## config.mk

```make
export PLATFORM = ihp-sg13g2
export DESIGN_NAME = nibble_fifo_ctrl
export DESIGN_NICKNAME = d
export VERILOG_FILES = /design/src/rtl/nibble_fifo_ctrl.sv
export SDC_FILE = /design/constraint.sdc
export NUM_CORES = 1
export LEC_CHECK = 0
export ABC_CLOCK_PERIOD_IN_PS = 3500
export BUFFER_PORTS_ARGS = -buffer_cell sg13g2_buf_2
export CORE_ASPECT_RATIO = 2
export CORE_MARGIN = 20
export CORE_UTILIZATION = 57
export CTS_BUF_LIST = sg13g2_buf_8
export DETAILED_ROUTE_END_ITERATION = 8
export PLACE_DENSITY = 0.86
export SYNTH_ARGS = -nofsm -noshare
export SYNTH_HDL_FRONTEND = slang
export SYNTH_SLANG_ARGS = --single-unit
```

## constraint.sdc

```tcl
create_clock -name CLK -period 3.5 [get_ports CLK]
set_input_delay 0.35 -clock CLK [delete_from_list [all_inputs] [get_ports CLK]]
set_output_delay 0.35 -clock CLK [all_outputs]
set_load 0.005 [all_outputs]
```

## src/rtl/nibble_fifo_ctrl.sv

```systemverilog
// FIFO controller driving both ports of an external 4096x4 dual-port RAM.
// Port A writes and port B reads; read data returns one cycle after the accepted read.
module nibble_fifo_ctrl #(
  parameter int ADDR_WIDTH    = 12,
  parameter int DATA_WIDTH    = 4,
  parameter int AFULL_THRESH  = 4092,
  parameter int AEMPTY_THRESH = 4
) (
  input  logic                  CLK,
  input  logic                  RST_N,
  input  logic                  FLUSH,
  input  logic                  WR_EN,
  input  logic [DATA_WIDTH-1:0] WR_DATA,
  input  logic                  RD_EN,
  output logic [DATA_WIDTH-1:0] RD_DATA,
  output logic                  RD_VALID,
  output logic                  FULL,
  output logic                  EMPTY,
  output logic                  ALMOST_FULL,
  output logic                  ALMOST_EMPTY,
  output logic [ADDR_WIDTH:0]   COUNT,
  output logic                  OVERFLOW,
  output logic                  UNDERFLOW,
  output logic [ADDR_WIDTH-1:0] RAM_ADDRA,
  output logic [ADDR_WIDTH-1:0] RAM_ADDRB,
  output logic [DATA_WIDTH-1:0] RAM_DIA,
  output logic                  RAM_ENA,
  output logic                  RAM_WEA,
  output logic                  RAM_SSRA,
  output logic                  RAM_ENB,
  output logic                  RAM_WEB,
  output logic                  RAM_SSRB,
  input  logic [DATA_WIDTH-1:0] RAM_DOB
);
  localparam logic [ADDR_WIDTH:0] DEPTH  = (ADDR_WIDTH+1)'(1 << ADDR_WIDTH);
  localparam logic [ADDR_WIDTH:0] AFULL  = (ADDR_WIDTH+1)'(AFULL_THRESH);
  localparam logic [ADDR_WIDTH:0] AEMPTY = (ADDR_WIDTH+1)'(AEMPTY_THRESH);

  logic [ADDR_WIDTH:0] r_wr_ptr, r_rd_ptr, r_count;
  logic                r_full, r_empty, r_afull, r_aempty;
  logic                r_rd_valid, r_ovf, r_unf;
  logic                w_wr_acc, w_rd_acc;
  logic [ADDR_WIDTH:0] w_count_nxt;

  // Full/empty gating keeps both ports off the same address in any one cycle.
  assign w_wr_acc    = WR_EN & ~r_full  & ~FLUSH;
  assign w_rd_acc    = RD_EN & ~r_empty & ~FLUSH;
  assign w_count_nxt = r_count + {{ADDR_WIDTH{1'b0}}, w_wr_acc}
                               - {{ADDR_WIDTH{1'b0}}, w_rd_acc};

  // RAM enables drop while in reset so an async reset never disturbs contents.
  assign RAM_ENA   = w_wr_acc & RST_N;
  assign RAM_WEA   = w_wr_acc & RST_N;
  assign RAM_ADDRA = r_wr_ptr[ADDR_WIDTH-1:0];
  assign RAM_DIA   = WR_DATA;
  assign RAM_SSRA  = 1'b0;
  assign RAM_ENB   = (w_rd_acc | FLUSH) & RST_N;
  assign RAM_ADDRB = r_rd_ptr[ADDR_WIDTH-1:0];
  assign RAM_WEB   = 1'b0;
  assign RAM_SSRB  = FLUSH;

  assign RD_DATA      = RAM_DOB;
  assign RD_VALID     = r_rd_valid;
  assign COUNT        = r_count;
  assign FULL         = r_full;
  assign EMPTY        = r_empty;
  assign ALMOST_FULL  = r_afull;
  assign ALMOST_EMPTY = r_aempty;
  assign OVERFLOW     = r_ovf;
  assign UNDERFLOW    = r_unf;

  always_ff @(posedge CLK or negedge RST_N) begin
    if (!RST_N) begin
      r_wr_ptr   <= '0;
      r_rd_ptr   <= '0;
      r_count    <= '0;
      r_full     <= 1'b0;
      r_empty    <= 1'b1;
      r_afull    <= 1'b0;
      r_aempty   <= 1'b1;
      r_rd_valid <= 1'b0;
      r_ovf      <= 1'b0;
      r_unf      <= 1'b0;
    end else if (FLUSH) begin
      r_wr_ptr   <= '0;
      r_rd_ptr   <= '0;
      r_count    <= '0;
      r_full     <= 1'b0;
      r_empty    <= 1'b1;
      r_afull    <= 1'b0;
      r_aempty   <= 1'b1;
      r_rd_valid <= 1'b0;
      r_ovf      <= 1'b0;
      r_unf      <= 1'b0;
    end else begin
      // Wrap bit is the pointer MSB; it toggles as the address rolls past the top.
      r_wr_ptr   <= r_wr_ptr + {{ADDR_WIDTH{1'b0}}, w_wr_acc};
      r_rd_ptr   <= r_rd_ptr + {{ADDR_WIDTH{1'b0}}, w_rd_acc};
      r_count    <= w_count_nxt;
      r_full     <= (w_count_nxt == DEPTH);
      r_empty    <= (w_count_nxt == '0);
      r_afull    <= (w_count_nxt >= AFULL);
      r_aempty   <= (w_count_nxt <= AEMPTY);
      r_rd_valid <= w_rd_acc;
      r_ovf      <= WR_EN & r_full;
      r_unf      <= RD_EN & r_empty;
    end
  end
endmodule

```

# Word level (Yosys, flattened, before mapping)
# Index checks and enable logic that the tools add are counted.
dict set report totals {
  register_bits 46
  latch_bits 0
  mem_bits_rw 0
  rom_bits 0
  input_bits 13
  output_inout_bits 58
  word_cells 40
  mem_count 0
}
dict set report classes {
  addsub 4
  n_mul 0
  div 0
  n_lt_le_gt_ge 2
  eq_ne 1
  shift 0
  n_mux 10
  bitwise_logic 12
  reduce_logical 1
}
# operator count
set ops {}
lappend ops {{$add 13x1->13} 3}
lappend ops {{$mux 13} 3}
lappend ops {{$eq 13x13->1 const B} 1}
lappend ops {{$ge 13x12->1 const B} 1}
lappend ops {{$le 13x3->1 const B} 1}
lappend ops {{$logic_not 13->1} 1}
lappend ops {{$sub 13x1->13} 1}
lappend ops {{$and 1x1->1} 8}
lappend ops {{$mux 1} 7}
lappend ops {{$not 1->1} 3}
lappend ops {{$or 1x1->1} 1}

# Longest topological paths before layout
# Gate-level depths: netlist (run 1).
dict set report logic_depth {
  word_depth 7
  ltp_mapped 8
  mapped_depth_nobuf 7
}

# Worst setup path after synthesis (run 1)
# No wires, ideal clock.
dict set report synth_timing {
  kind {input-to-reg}
  from {in WR_EN}
  to {reg r_full (netlist: FULL)}
  setup_ns 0.117
  t_arrival_ns 1.383
  setup_slack_ns 2.000
  stages 7
  cell_sequence {nor2b_1 -> buf_4 -> nand4_1 -> nor4_1 -> a221oi_1 -> nor4_2 -> and2_1}
}
dict set report synth_between {
  elab_chain_cells 6
}
# element line
set synth_lines {}
lappend synth_lines {{start: declaration} 12} ;# input logic WR_EN,
lappend synth_lines {{$and 1x1->1 (2 in a row)} 46} ;# assign w_wr_acc = WR_EN & ~r_full & ~FLUSH;
lappend synth_lines {{$add 13x1->13} 48} ;# assign w_count_nxt = r_count + {{ADDR_WIDTH{1'b0}}, w_wr_acc}
lappend synth_lines {{$sub 13x1->13} 49} ;# - {{ADDR_WIDTH{1'b0}}, w_rd_acc};
lappend synth_lines {{$eq 13x13->1} 100} ;# r_full <= (w_count_nxt == DEPTH);
lappend synth_lines {{$mux 1} 84} ;# end else if (FLUSH) begin
lappend synth_lines {{end signal: assignment} 100}
lappend synth_lines {{end: declaration} 40} ;# logic r_full, r_empty, r_afull, r_aempty;
# Every way passes these cells.

# Worst setup path after layout (run 1)
dict set report layout_timing {
  from {in FLUSH}
  to {reg r_full (netlist: FULL)}
}
dict set report layout_between {
  elab_chain_cells 6
  elab_cells_between_ends 7
  cone_classes {add/sub: 2; eq/ne: 1; mux: 1; bitwise: 3}
}
# element line
set layout_lines {}
lappend layout_lines {{start: declaration} 11} ;# input logic FLUSH,
lappend layout_lines {{$not 1->1} {46, 47}}
lappend layout_lines {{$and 1x1->1} 46}
lappend layout_lines {{$add 13x1->13} 48}
lappend layout_lines {{$sub 13x1->13} 49}
lappend layout_lines {{$eq 13x13->1} 100}
lappend layout_lines {{$mux 1 (*)} 84}
# Mark *: on every way between the ends. The rest lies on a longest branch, timed or not.

==> run metrics, run 1 <==
Final setup viols 0; Final min period ~2.0 ns; fin crit share 0.5614; FF-to-FF Start COUNT[5]; Reg2Reg Capture Point FULL; initial antenna violation count 0; area grow syn2layout 13.44%; worst skew pair latency between 0.15 and 0.2 ns; max-fanout violation count 0; Final Util 0.6813; Max Fclk 508.9 MHz; CTS Buffer Depth 2; Syn Area/Cell 16.09 µm²; Metal2 Usage GRT 0.2348; Final Max Tran Viols 0; Buffers on Ports 52; total global routing overflow 0; Register Area ~2200 µm²; share of cells above drive strength 1 0.2086; most used routing layer Metal2; CTS tree built; DR iter-0 viols ~200; Die W 103.5 µm; Synth area leader dfrbpq_1; dominant cells by area after synthesis dfrbpq_1 47%, nor2_1 7.7%, xnor2_1 6.3%, xor2_1 5.4%, nand2_1 3.0%; Peak supply drop 2617 µV; first-pass GRT wire length 14440 µm; crit-path max FO 8; most frequent cell after synthesis nor2_1; core area 7664 µm²; CP arrival roughly 2.0 ns; DIE AREA ~17000 µm²; crit path from FLUSH; IO Count 71; vias in the first global route approximately 2100; clk_skew 0.001861 ns; Setup CP Type input pin to register; cts repair resizes 0; number of cells on the critical path 9; CP endpoint kind register; Fin Setup TNS 0 ns; Buf/Inv on CP 2; Unique masters post-synth 34; cells after synthesis about 290; Reg2Reg Setup Slack 1.66 ns; starting density of the core 0.6006; register bit count reported by yosys 44; CTS buffer count 9; GRT Metal3 Usage 0.08809; Main synth FF type dfrbpq_1; number of clock sinks 44; Setup Fix Bufs, Post-CTS 0; Hold Path Class register to register; RSZ-0062 raised after global routing no; Slew headroom 0.8480; Critical Path End FULL; DRC Markers 0; H-Tree Level Count 3; P per Cell Area 242.5 nW/µm²; drt wl/cell approximately 27 µm; Worst-Margin Slew 0.3811 ns; ANT nets after route 0; startpoint types input pin; Post-CTS Hold Fix Bufs 0; Worst Min Path Start FULL; synth cell count leaders 49 x nor2_1, 44 x dfrbpq_1, 20 x xnor2_1, 19 x nand2_1; Post-Syn Area 4603 µm²; CTS clk-pin slew, worst paths around 0.030 ns; LEAKAGE approximately 180 nW; post-DP HPWL 7519 µm; top cell type's share of synthesized area 0.4683; CP required around 3.6 ns; Reg2Reg Depth 7; count of final hold-check violations 0; Ys Warns 1; Layout Nets between 300 and 400; Via-to-Cell Ratio 6.437; largest net degree at the start of global routing 9; WHS slightly above 0.3 ns; outcome completed; Filler Cells Inserted between 300 and 400; max-cap violations 0; Seq/Total Area, Yosys 0.4683; placed cell count 337; Final Wtd Congestion ~0.51; delay of the slowest critical-path stage 0.32 ns; Ant. Diodes 0; root buffer cell buf_8; CP cell instances buf_2 > buf_1 > nand3b_1 > nor4_1 > a22oi_1 > xnor2_1 > nand4_1 > nor4_2 > and2_1; Multi-input gate area 2117 µm²; DR vias 2253; final wirelength 9361 µm; Pre-antenna DRT Iters 4; Die Y 167.1 µm; Metal4 Use GR 0.01030; row cnt 32; Tapcells 0; slowest cell on the critical path nor4_1; All-Layer GR Usage 0.07811; CP top delay family simple AND/OR/NAND/NOR gates; fin cells 350
==> through the flow <==
step | instance area (µm²) | setup slack, ns | total power, mW
detailed placement | 4988 | 1.429 | 0.9547
global route | 5222 | 1.406 | 1.308
finish | 5222 | 1.535 | 1.266
floorplan | 4610 | 2.000 | 0.8894
CTS | 5222 | 1.606 | 1.269
global placement | 4988 | 1.533 | 0.9479
==> kinds of logic after synthesis <==
group | after synthesis | share of synthesized area
xor gates and xnor gates | 37 | 0.1167
buffers and inverters | 37 | 0.07017
other | 1 | 0.001577
muxes | 2 | 0.008672
DFF | 44 | 0.4683
and+or+nand+nor | 140 | 0.2799
AOI/OAI and AO/OA | 25 | 0.05474
==> cells in the final DEF, fill, tap and decap left out, types with 2 or more instances in the layout <==
master,n
a21oi_1,6
a221oi_1,2
a22oi_1,6
and2_1,8
and4_1,3
buf_1,21
buf_2,52
buf_8,9
dfrbpq_1,44
inv_1,18
mux2_2,2
nand2_1,19
nand2b_2,2
nand3_1,13
nand3b_1,4
nand4_1,6
nor2_1,49
nor2b_1,5
nor3_1,11
nor4_1,7
nor4_2,3
o21ai_1,10
or2_2,2
or4_2,2
tielo,2
xnor2_1,20
xor2_1,17
==> layout make-up <==
| type | instances | area share |
|---|---|---|
| Sequential cell | 44 | 0.4128 |
| Multi-Input combinational cell | 204 | 0.4055 |
| Timing Repair Buffer | 73 | 0.1195 |
| Clock buffer | 9 | 0.04065 |
| Inverter | 14 | 0.01459 |
| Clock inverter | 4 | 0.004170 |
| Tie cell | 2 | 0.002780 |
==> where the power goes <==
group          internal [mW]  total, mW  switching (mW)
Combinational         0.0847      0.190           0.105
Sequential             0.731      0.761          0.0295
Clock                  0.192      0.316           0.124
Total                   1.01       1.27           0.258
==> how the worst min path moves through the flow <==
stage	endpoint	slack, ns	cells after the start
after floorplan	UNDERFLOW	0.27	1
after global placement	OVERFLOW	0.28	2
after detailed placement	OVERFLOW	0.29	2
after CTS	OVERFLOW	0.30	2
after global routing	OVERFLOW	0.31	2
final	OVERFLOW	0.30	2
==> state kept, by name (all words and copies together) (netlist names) <==
| signal | count |
|---|---|
| FULL | 1 |
| EMPTY | 1 |
| RD_VALID | 1 |
| r_rd_ptr | 12 |
| COUNT | 13 |
| OVERFLOW | 1 |
| ALMOST_FULL | 1 |
| UNDERFLOW | 1 |
| ALMOST_EMPTY | 1 |
| r_wr_ptr | 12 |
==> worst min-delay path, stage by stage (launching register included) <==
cell	delay [ns]
dfrbpq_1	0.20
nand2_1	0.04
nor2_1	0.03
==> layer usage <==
layer | vias to the layer above | routed length (µm) | part of all wire
Metal5 | - | 0 | 0
Metal4 | 0 | 901 | 0.096
Metal3 | 118 | 3248 | 0.35
Metal2 | 1026 | 5212 | 0.56
Metal1 | 1109 | - | -
No activity file was read; power rests on OpenSTA's default activity.
==> run 2, diff against run 1 <==
==> config.mk (replaced) <==
export PLATFORM = ihp-sg13g2
export DESIGN_NAME = nibble_fifo_ctrl
export DESIGN_NICKNAME = d
export VERILOG_FILES = /design/src/rtl/nibble_fifo_ctrl.sv
export SDC_FILE = /design/constraint.sdc
export NUM_CORES = 1
export LEC_CHECK = 0
export ABC_CLOCK_PERIOD_IN_PS = 1900
export BUFFER_PORTS_ARGS = -buffer_cell sg13g2_buf_2
export CORE_ASPECT_RATIO = 2
export CORE_MARGIN = 20
export CORE_UTILIZATION = 55
export CTS_BUF_LIST = sg13g2_buf_8
export DETAILED_ROUTE_END_ITERATION = 8
export PLACE_DENSITY = 0.83
export SYNTH_ARGS = -nofsm -noshare
export SYNTH_HDL_FRONTEND = slang
export SYNTH_SLANG_ARGS = --single-unit
==> constraint.sdc (replaced) <==
create_clock -name CLK -period 1.9 [get_ports CLK]
set_input_delay 0.19 -clock CLK [delete_from_list [all_inputs] [get_ports CLK]]
set_output_delay 0.19 -clock CLK [all_outputs]
set_load 0.005 [all_outputs]
==> run 2 against run 1 <==
- total power is 84% higher
- die area grew 2.5%
- sequential cell count stayed put
- clock-buffer cell count did not move
- via count is 2.8% lower
- first-iteration DRC count is 5.5% lower
- clock skew is 0.0032 ns higher
- core utilization shrank 2.6 points
- global-route usage down 0.26 points
- combinational power increased by 84%
- sequential share of layout area is 0.30 points lower
- clock power grew 86%
- critical path type is now register to register
==> run metrics, run 2 (synthesized netlist as in run 1, its figures left out) <==
outcome completed (unchanged); vias in the first global route 2053 (was 2132); most frequent cells in the layout 53 x buf_2, 49 x nor2_1, 44 x dfrbpq_1 (was 52 x buf_2, 49 x nor2_1, 44 x dfrbpq_1); LEAKAGE 192.8 nW (was 182.3 nW); Max Fclk about 600 MHz; row cnt 33 (was 32); crit-path max FO 8 (unchanged); RSZ-0062 raised after global routing no (unchanged); CTS Buffer Depth 2 (unchanged); Final WS setup 0.2316 ns (was 1.535 ns); Post-CTS Hold Fix Bufs 0 (unchanged); core area 8023 µm² (was 7664 µm²); CP required 1.96 ns (was 3.55 ns); total global routing overflow 0 (unchanged); IO Count 71 (unchanged); count of final hold-check violations 0 (unchanged); CTS tree built (unchanged); fin crit share 0.8781; ANT nets after route 0 (unchanged); DIE AREA 17730 µm² (was 17300 µm²); Final Max Tran Viols 0 (unchanged); share of cells above drive strength 1 0.2085 (was 0.2086); root buffer cell buf_8 (unchanged); Fin Setup TNS 0 ns (unchanged); Reg2Reg Depth 6 (was 7); dpl ws 0.1887 ns (was 1.429 ns); FF-to-FF Start FULL (was COUNT[5]); commonest non-fill, non-tap cell in the layout buf_2 (unchanged); cts repair resizes 0 (unchanged); DR vias 2190 (was 2253); final wirelength 9168 µm (was 9361 µm); DR iter-0 viols 190 (was 201); Slew headroom 0.8598 (was 0.8480); Final min period 1.668 ns; Setup CP Type register to register (was input pin to register); first-pass GRT wire length 14110 µm (was 14440 µm); Peak supply drop 5338 µV (was 2617 µV); H-Tree Level Count 3 (unchanged); Via-to-Cell Ratio 6.169 (was 6.437); All-Layer GR Usage 0.07548 (was 0.07811); area grow syn2layout 14.27% (was 13.44%); largest net degree at the start of global routing 9 (unchanged); Filler Cells Inserted 434 (was 369); Die Y 169.4 µm (was 167.1 µm); starting density of the core 0.5737 (was 0.6006); Worst Hold Path Cells 3 (was 2); Critical Path End FULL (unchanged); drt wl/cell 25.83 µm (was 26.75 µm); initial antenna violation count 0 (unchanged); CTS buffer count 9 (unchanged); Worst-Margin Slew 0.3515 ns (was 0.3811 ns); Hold Path Class input pin to register (was register to register); clk_skew 0.005088 ns (was 0.001861 ns); CTS clk-pin slew, worst paths 0.03 ns (about the same); max reg flops 13 (unchanged); Buffers on Ports 52 (unchanged); Final Wtd Congestion 0.4873 (was 0.5082); Layout Nets 366 (was 361); Final setup viols 0 (unchanged); DRC Markers 0 (unchanged); max-cap violations 0 (unchanged); CP arrival 1.73 ns (was 2.02 ns); crit path from FULL (was FLUSH); Setup Fix Bufs, Post-CTS 0 (unchanged); Tapcells 0 (unchanged); number of clock sinks 44 (unchanged); Reg2Reg Setup Slack 0.23 ns (was 1.66 ns); Ant. Diodes 0 (unchanged); P per Cell Area 443.5 nW/µm² (was 242.5 nW/µm²); CP endpoint kind register (unchanged); max-fanout violation count 0 (unchanged); Reg2Reg Capture Point FULL (unchanged); Multi-input gate area 2117 µm² (unchanged); worst skew pair latency 0.17 ns (about the same); Pre-antenna DRT Iters 4 (unchanged); post-DP HPWL 7434 µm (was 7519 µm); Die W 104.7 µm (was 103.5 µm); Register Area 2156 µm² (unchanged); startpoint types register (was input pin)
## run 2: cell count changes in the layout (fill, tap and decap cells not counted), sizes merged
cell  before  now
buf       82   87
## run 2: how the worst min path moves through the flow
stage,startpoint,to
global placement,EMPTY,UNDERFLOW
detailed placement,FULL,OVERFLOW
floorplan,EMPTY,UNDERFLOW
CTS,WR_EN,OVERFLOW
global route,WR_EN,OVERFLOW
finish,WR_EN,OVERFLOW
## run 2: critical path, cell delays in order (launching register included)
cell,delay [ns]
dfrbpq_1,0.20
nor2b_1,0.27
nand4_1,0.41
nor4_1,0.25
a221oi_1,0.11
nor4_2,0.18
and2_1,0.13
## run 2: final cells by class
class	count	area share
sequential	44	0.4098
clock inverter	4	0.004139
timing repair buffer	78	0.1259
inverter	14	0.01449
tie	2	0.002760
clock buffer	9	0.04036
multi-input combinational	204	0.4026
## run 2: where the power goes
group,switching [mW],internal [mW]
Sequential,0.0479,1.35
Clock,0.235,0.354
Combinational,0.192,0.158
## run 2: metrics by stage
| step | instances | hold slack, ns | util | power [mW] | instance area (µm²) |
|---|---|---|---|---|---|
| finish | 355 | 0.1889 | 0.6556 | 2.333 | 5260 |
| global route | 355 | 0.1806 | 0.6556 | 2.414 | 5260 |
| CTS | 355 | 0.1790 | 0.6556 | 2.344 | 5260 |
| detailed placement | 342 | 0.2842 | 0.6264 | 1.753 | 5026 |
| global placement | 342 | 0.2888 | 0.6264 | 1.744 | 5026 |
| floorplan | 287 | 0.2654 | - | 1.638 | 4610 |
## run 2: layer usage
metal   share of wire  up-vias  wire (µm)  track usage
Metal1              -     1126          -            -
Metal2           0.60      961       5534       0.2429
Metal3           0.32      101       2920      0.07889
Metal4          0.078        2        711     0.003339
Metal5              0        -          0            0
==> run 3, diff against run 2 <==
--- a/config.mk
+++ b/config.mk
@@ -12,6 +12,7 @@
 export CORE_UTILIZATION = 55
 export CTS_BUF_LIST = sg13g2_buf_8
 export DETAILED_ROUTE_END_ITERATION = 8
+export GPL_TIMING_DRIVEN = 0
 export PLACE_DENSITY = 0.83
 export SYNTH_ARGS = -nofsm -noshare
 export SYNTH_HDL_FRONTEND = slang
==> run 3 against run 2 <==
- non-clock buffer count is 31 higher
- critical endpoint unchanged
- critical path depth is 6 higher
- setup slack worse by 0.14 ns
- sequential share of layout area is 2.5 points lower
- fmax is 7.8% lower
- routed wire length is 7.3% higher
- largest cell class unchanged
- register-to-register slack worse by 0.14 ns
- via count is 3.3% higher
- first-iteration DRC count is 36% higher
- clock-buffer cell count stayed put
==> run metrics, run 3 (synthesized netlist as in run 1, its figures left out) <==
drt wl/cell 25.49 µm (was 25.83 µm); Pre-antenna DRT Iters 4 (unchanged); Reg2Reg Setup Slack 0.09 ns (was 0.23 ns); outcome completed (unchanged); root buffer cell buf_8 (unchanged); Buffers on Ports 60 (was 52); Via-to-Cell Ratio 5.860 (was 6.169); combinational power share 0.163 (was 0.150); Die Y 169.4 µm (unchanged); Slew headroom 0.8729 (was 0.8598); most frequent cells in the layout 62 x buf_2, 49 x nor2_1, 44 x dfrbpq_1 (was 53 x buf_2, 49 x nor2_1, 44 x dfrbpq_1); share of cells above drive strength 1 0.2383 (was 0.2085); Post-CTS Hold Fix Bufs 0 (unchanged); Sw Share 0.2032 (was 0.2033); max-fanout violation count 0 (unchanged); Die W 104.7 µm (unchanged); Internal 1.887 mW (was 1.859 mW); RSZ-0062 raised after global routing no (unchanged); starting density of the core 0.5737 (unchanged); CTS clk-pin slew, worst paths 0.03 ns (about the same); count of final hold-check violations 0 (unchanged); Sw Pwr 0.4812 mW (was 0.4742 mW); largest net degree at the start of global routing 9 (unchanged); dpl ws -0.04978 ns (was 0.1887 ns); initial antenna violation count 0 (unchanged); Final WS setup 0.09062 ns (was 0.2316 ns); Fin Setup TNS 0 ns (unchanged); total global routing overflow 0 (unchanged); P per Cell Area 422.6 nW/µm² (was 443.5 nW/µm²); placed cell areas 5307 µm² (was 5026 µm²); WHS 0.1943 ns (was 0.1889 ns); Filler Cells Inserted 435 (was 434); max reg flops 13 (unchanged); DR iter-0 viols 259 (was 190); Final Max Tran Viols 0 (unchanged); FF-to-FF Start COUNT[4] (was FULL); worst skew pair latency 0.17 ns (about the same); CTS buffer count 9 (unchanged); CP arrival 1.86 ns (was 1.73 ns); Reg2Reg Capture Point FULL (unchanged); Reg2Reg Depth 12 (was 6); DR vias 2262 (was 2190); fin crit share 0.9523 (was 0.8781); CTS Buffer Depth 2 (unchanged); area grow syn2layout 21.72% (was 14.27%); total power 2.368 mW (was 2.333 mW); H-Tree Level Count 3 (unchanged); CP endpoint kind register (unchanged); DIE AREA 17730 µm² (unchanged); DRC Markers 0 (unchanged); core area 8023 µm² (unchanged); post-DP HPWL 8011 µm (was 7434 µm); CTS tree built (unchanged); Final Wtd Congestion 0.4908 (was 0.4873); LEAKAGE 174.6 nW (was 192.8 nW); Final setup viols 0 (unchanged); ANT nets after route 0 (unchanged); CP required 1.95 ns (was 1.96 ns); Register Area 2156 µm² (unchanged); Layout Nets 397 (was 366); first-pass GRT wire length 15160 µm (was 14110 µm); Max Fclk 552.7 MHz (was 599.4 MHz); Tapcells 0 (unchanged); vias in the first global route 2258 (was 2053); Multi-input gate area 2132 µm² (was 2117 µm²); Final min period 1.809 ns (was 1.668 ns); Clock Power Share 0.247 (was 0.252); Worst-Margin Slew 0.3188 ns (was 0.3515 ns); final instance area 5603 µm² (was 5260 µm²); row cnt 33 (unchanged); final wirelength 9839 µm (was 9168 µm); Critical Path End FULL (unchanged); startpoint types register (unchanged); max-cap violations 0 (unchanged); Ant. Diodes 0 (unchanged); crit-path max FO 8 (unchanged); Hold Path Class input pin to register (unchanged); All-Layer GR Usage 0.08097 (was 0.07548); clk_skew 0.004880 ns (was 0.005088 ns); commonest non-fill, non-tap cell in the layout buf_2 (unchanged); Setup CP Type register to register (unchanged); sequential share of power 0.590 (was 0.598); crit path from COUNT[4] (was FULL); number of clock sinks 44 (unchanged); IO Count 71 (unchanged); Peak supply drop 4806 µV (was 5338 µV)
==> run 3: changes by cell type in the layout (fill, tap and decap cells not counted) <==
cell,previous run,this run
nor2b_2,0,1
buf_8,9,13
buf_1,25,40
buf_2,53,62
nor4_2,3,4
nor2b_1,5,4
nor4_1,7,6
buf_4,0,3
==> run 3: how the worst min path moves through the flow <==
stage | start | to | slack (ns) | cells past startpoint
after floorplan | EMPTY | UNDERFLOW | 0.27 | 1
after global placement | FULL | OVERFLOW | 0.28 | 2
after detailed placement | FULL | OVERFLOW | 0.28 | 2
after CTS | WR_EN | OVERFLOW | 0.18 | 3
after global routing | WR_EN | OVERFLOW | 0.18 | 3
final | RD_EN | UNDERFLOW | 0.19 | 3
==> run 3: critical path, stage by stage, from the launching register on <==
cell      delay [ns]
dfrbpq_1        0.20
buf_8           0.08
buf_1           0.15
nand4_1         0.16
buf_4           0.12
buf_1           0.08
nor4_2          0.15
buf_2           0.15
a22oi_1         0.10
nand2b_2        0.05
nand4_1         0.17
nor4_2          0.15
and2_1          0.13
==> run 3: what timing repair did <==
item | 4_1_cts | 5_1_grt
hold endpoints to repair | 0 | 0
gates resized for setup | 0 | 3
endpoints found under the setup margin | 0 | 4
setup buffers | 0 | 5
==> run 3: per-stage QoR <==
step / instances / utilization
floorplan: 287 / -
global placement: 347 / 0.6425
detailed placement: 368 / 0.6615
CTS: 381 / 0.6906
global route: 386 / 0.6983
finish: 386 / 0.6983
==> run 3: area by class of cell <==
| type | instances | share of cell area |
|---|---|---|
| tie cells | 2 | 0.002591 |
| multi-input cells | 204 | 0.3805 |
| clock buffers | 9 | 0.03789 |
| repair buffers | 86 | 0.1328 |
| clock inverters | 4 | 0.003886 |
| plain buffers | 23 | 0.04404 |
| flip-flops and latches | 44 | 0.3847 |
| inverters | 14 | 0.01360 |
==> run 3: per-layer routing <==
layer,vias to the layer above,part of all wire,routed length (µm),GRT usage
Metal5,-,0.00010,1,0
Metal3,114,0.33,3200,0.09108
Metal4,2,0.083,817,0.009182
Metal1,1182,-,-,-
Metal2,964,0.59,5819,0.2462
==> run 3: power by group through the flow <==
stage | Combinational [mW] | Sequential, mW | Clock [mW]
finish | 0.387 | 1.40 | 0.585
global route | 0.423 | 1.40 | 0.625
CTS | 0.386 | 1.40 | 0.596
detailed placement | 0.383 | 1.41 | 0
global placement | 0.358 | 1.41 | 0
floorplan | 0.240 | 1.40 | 0
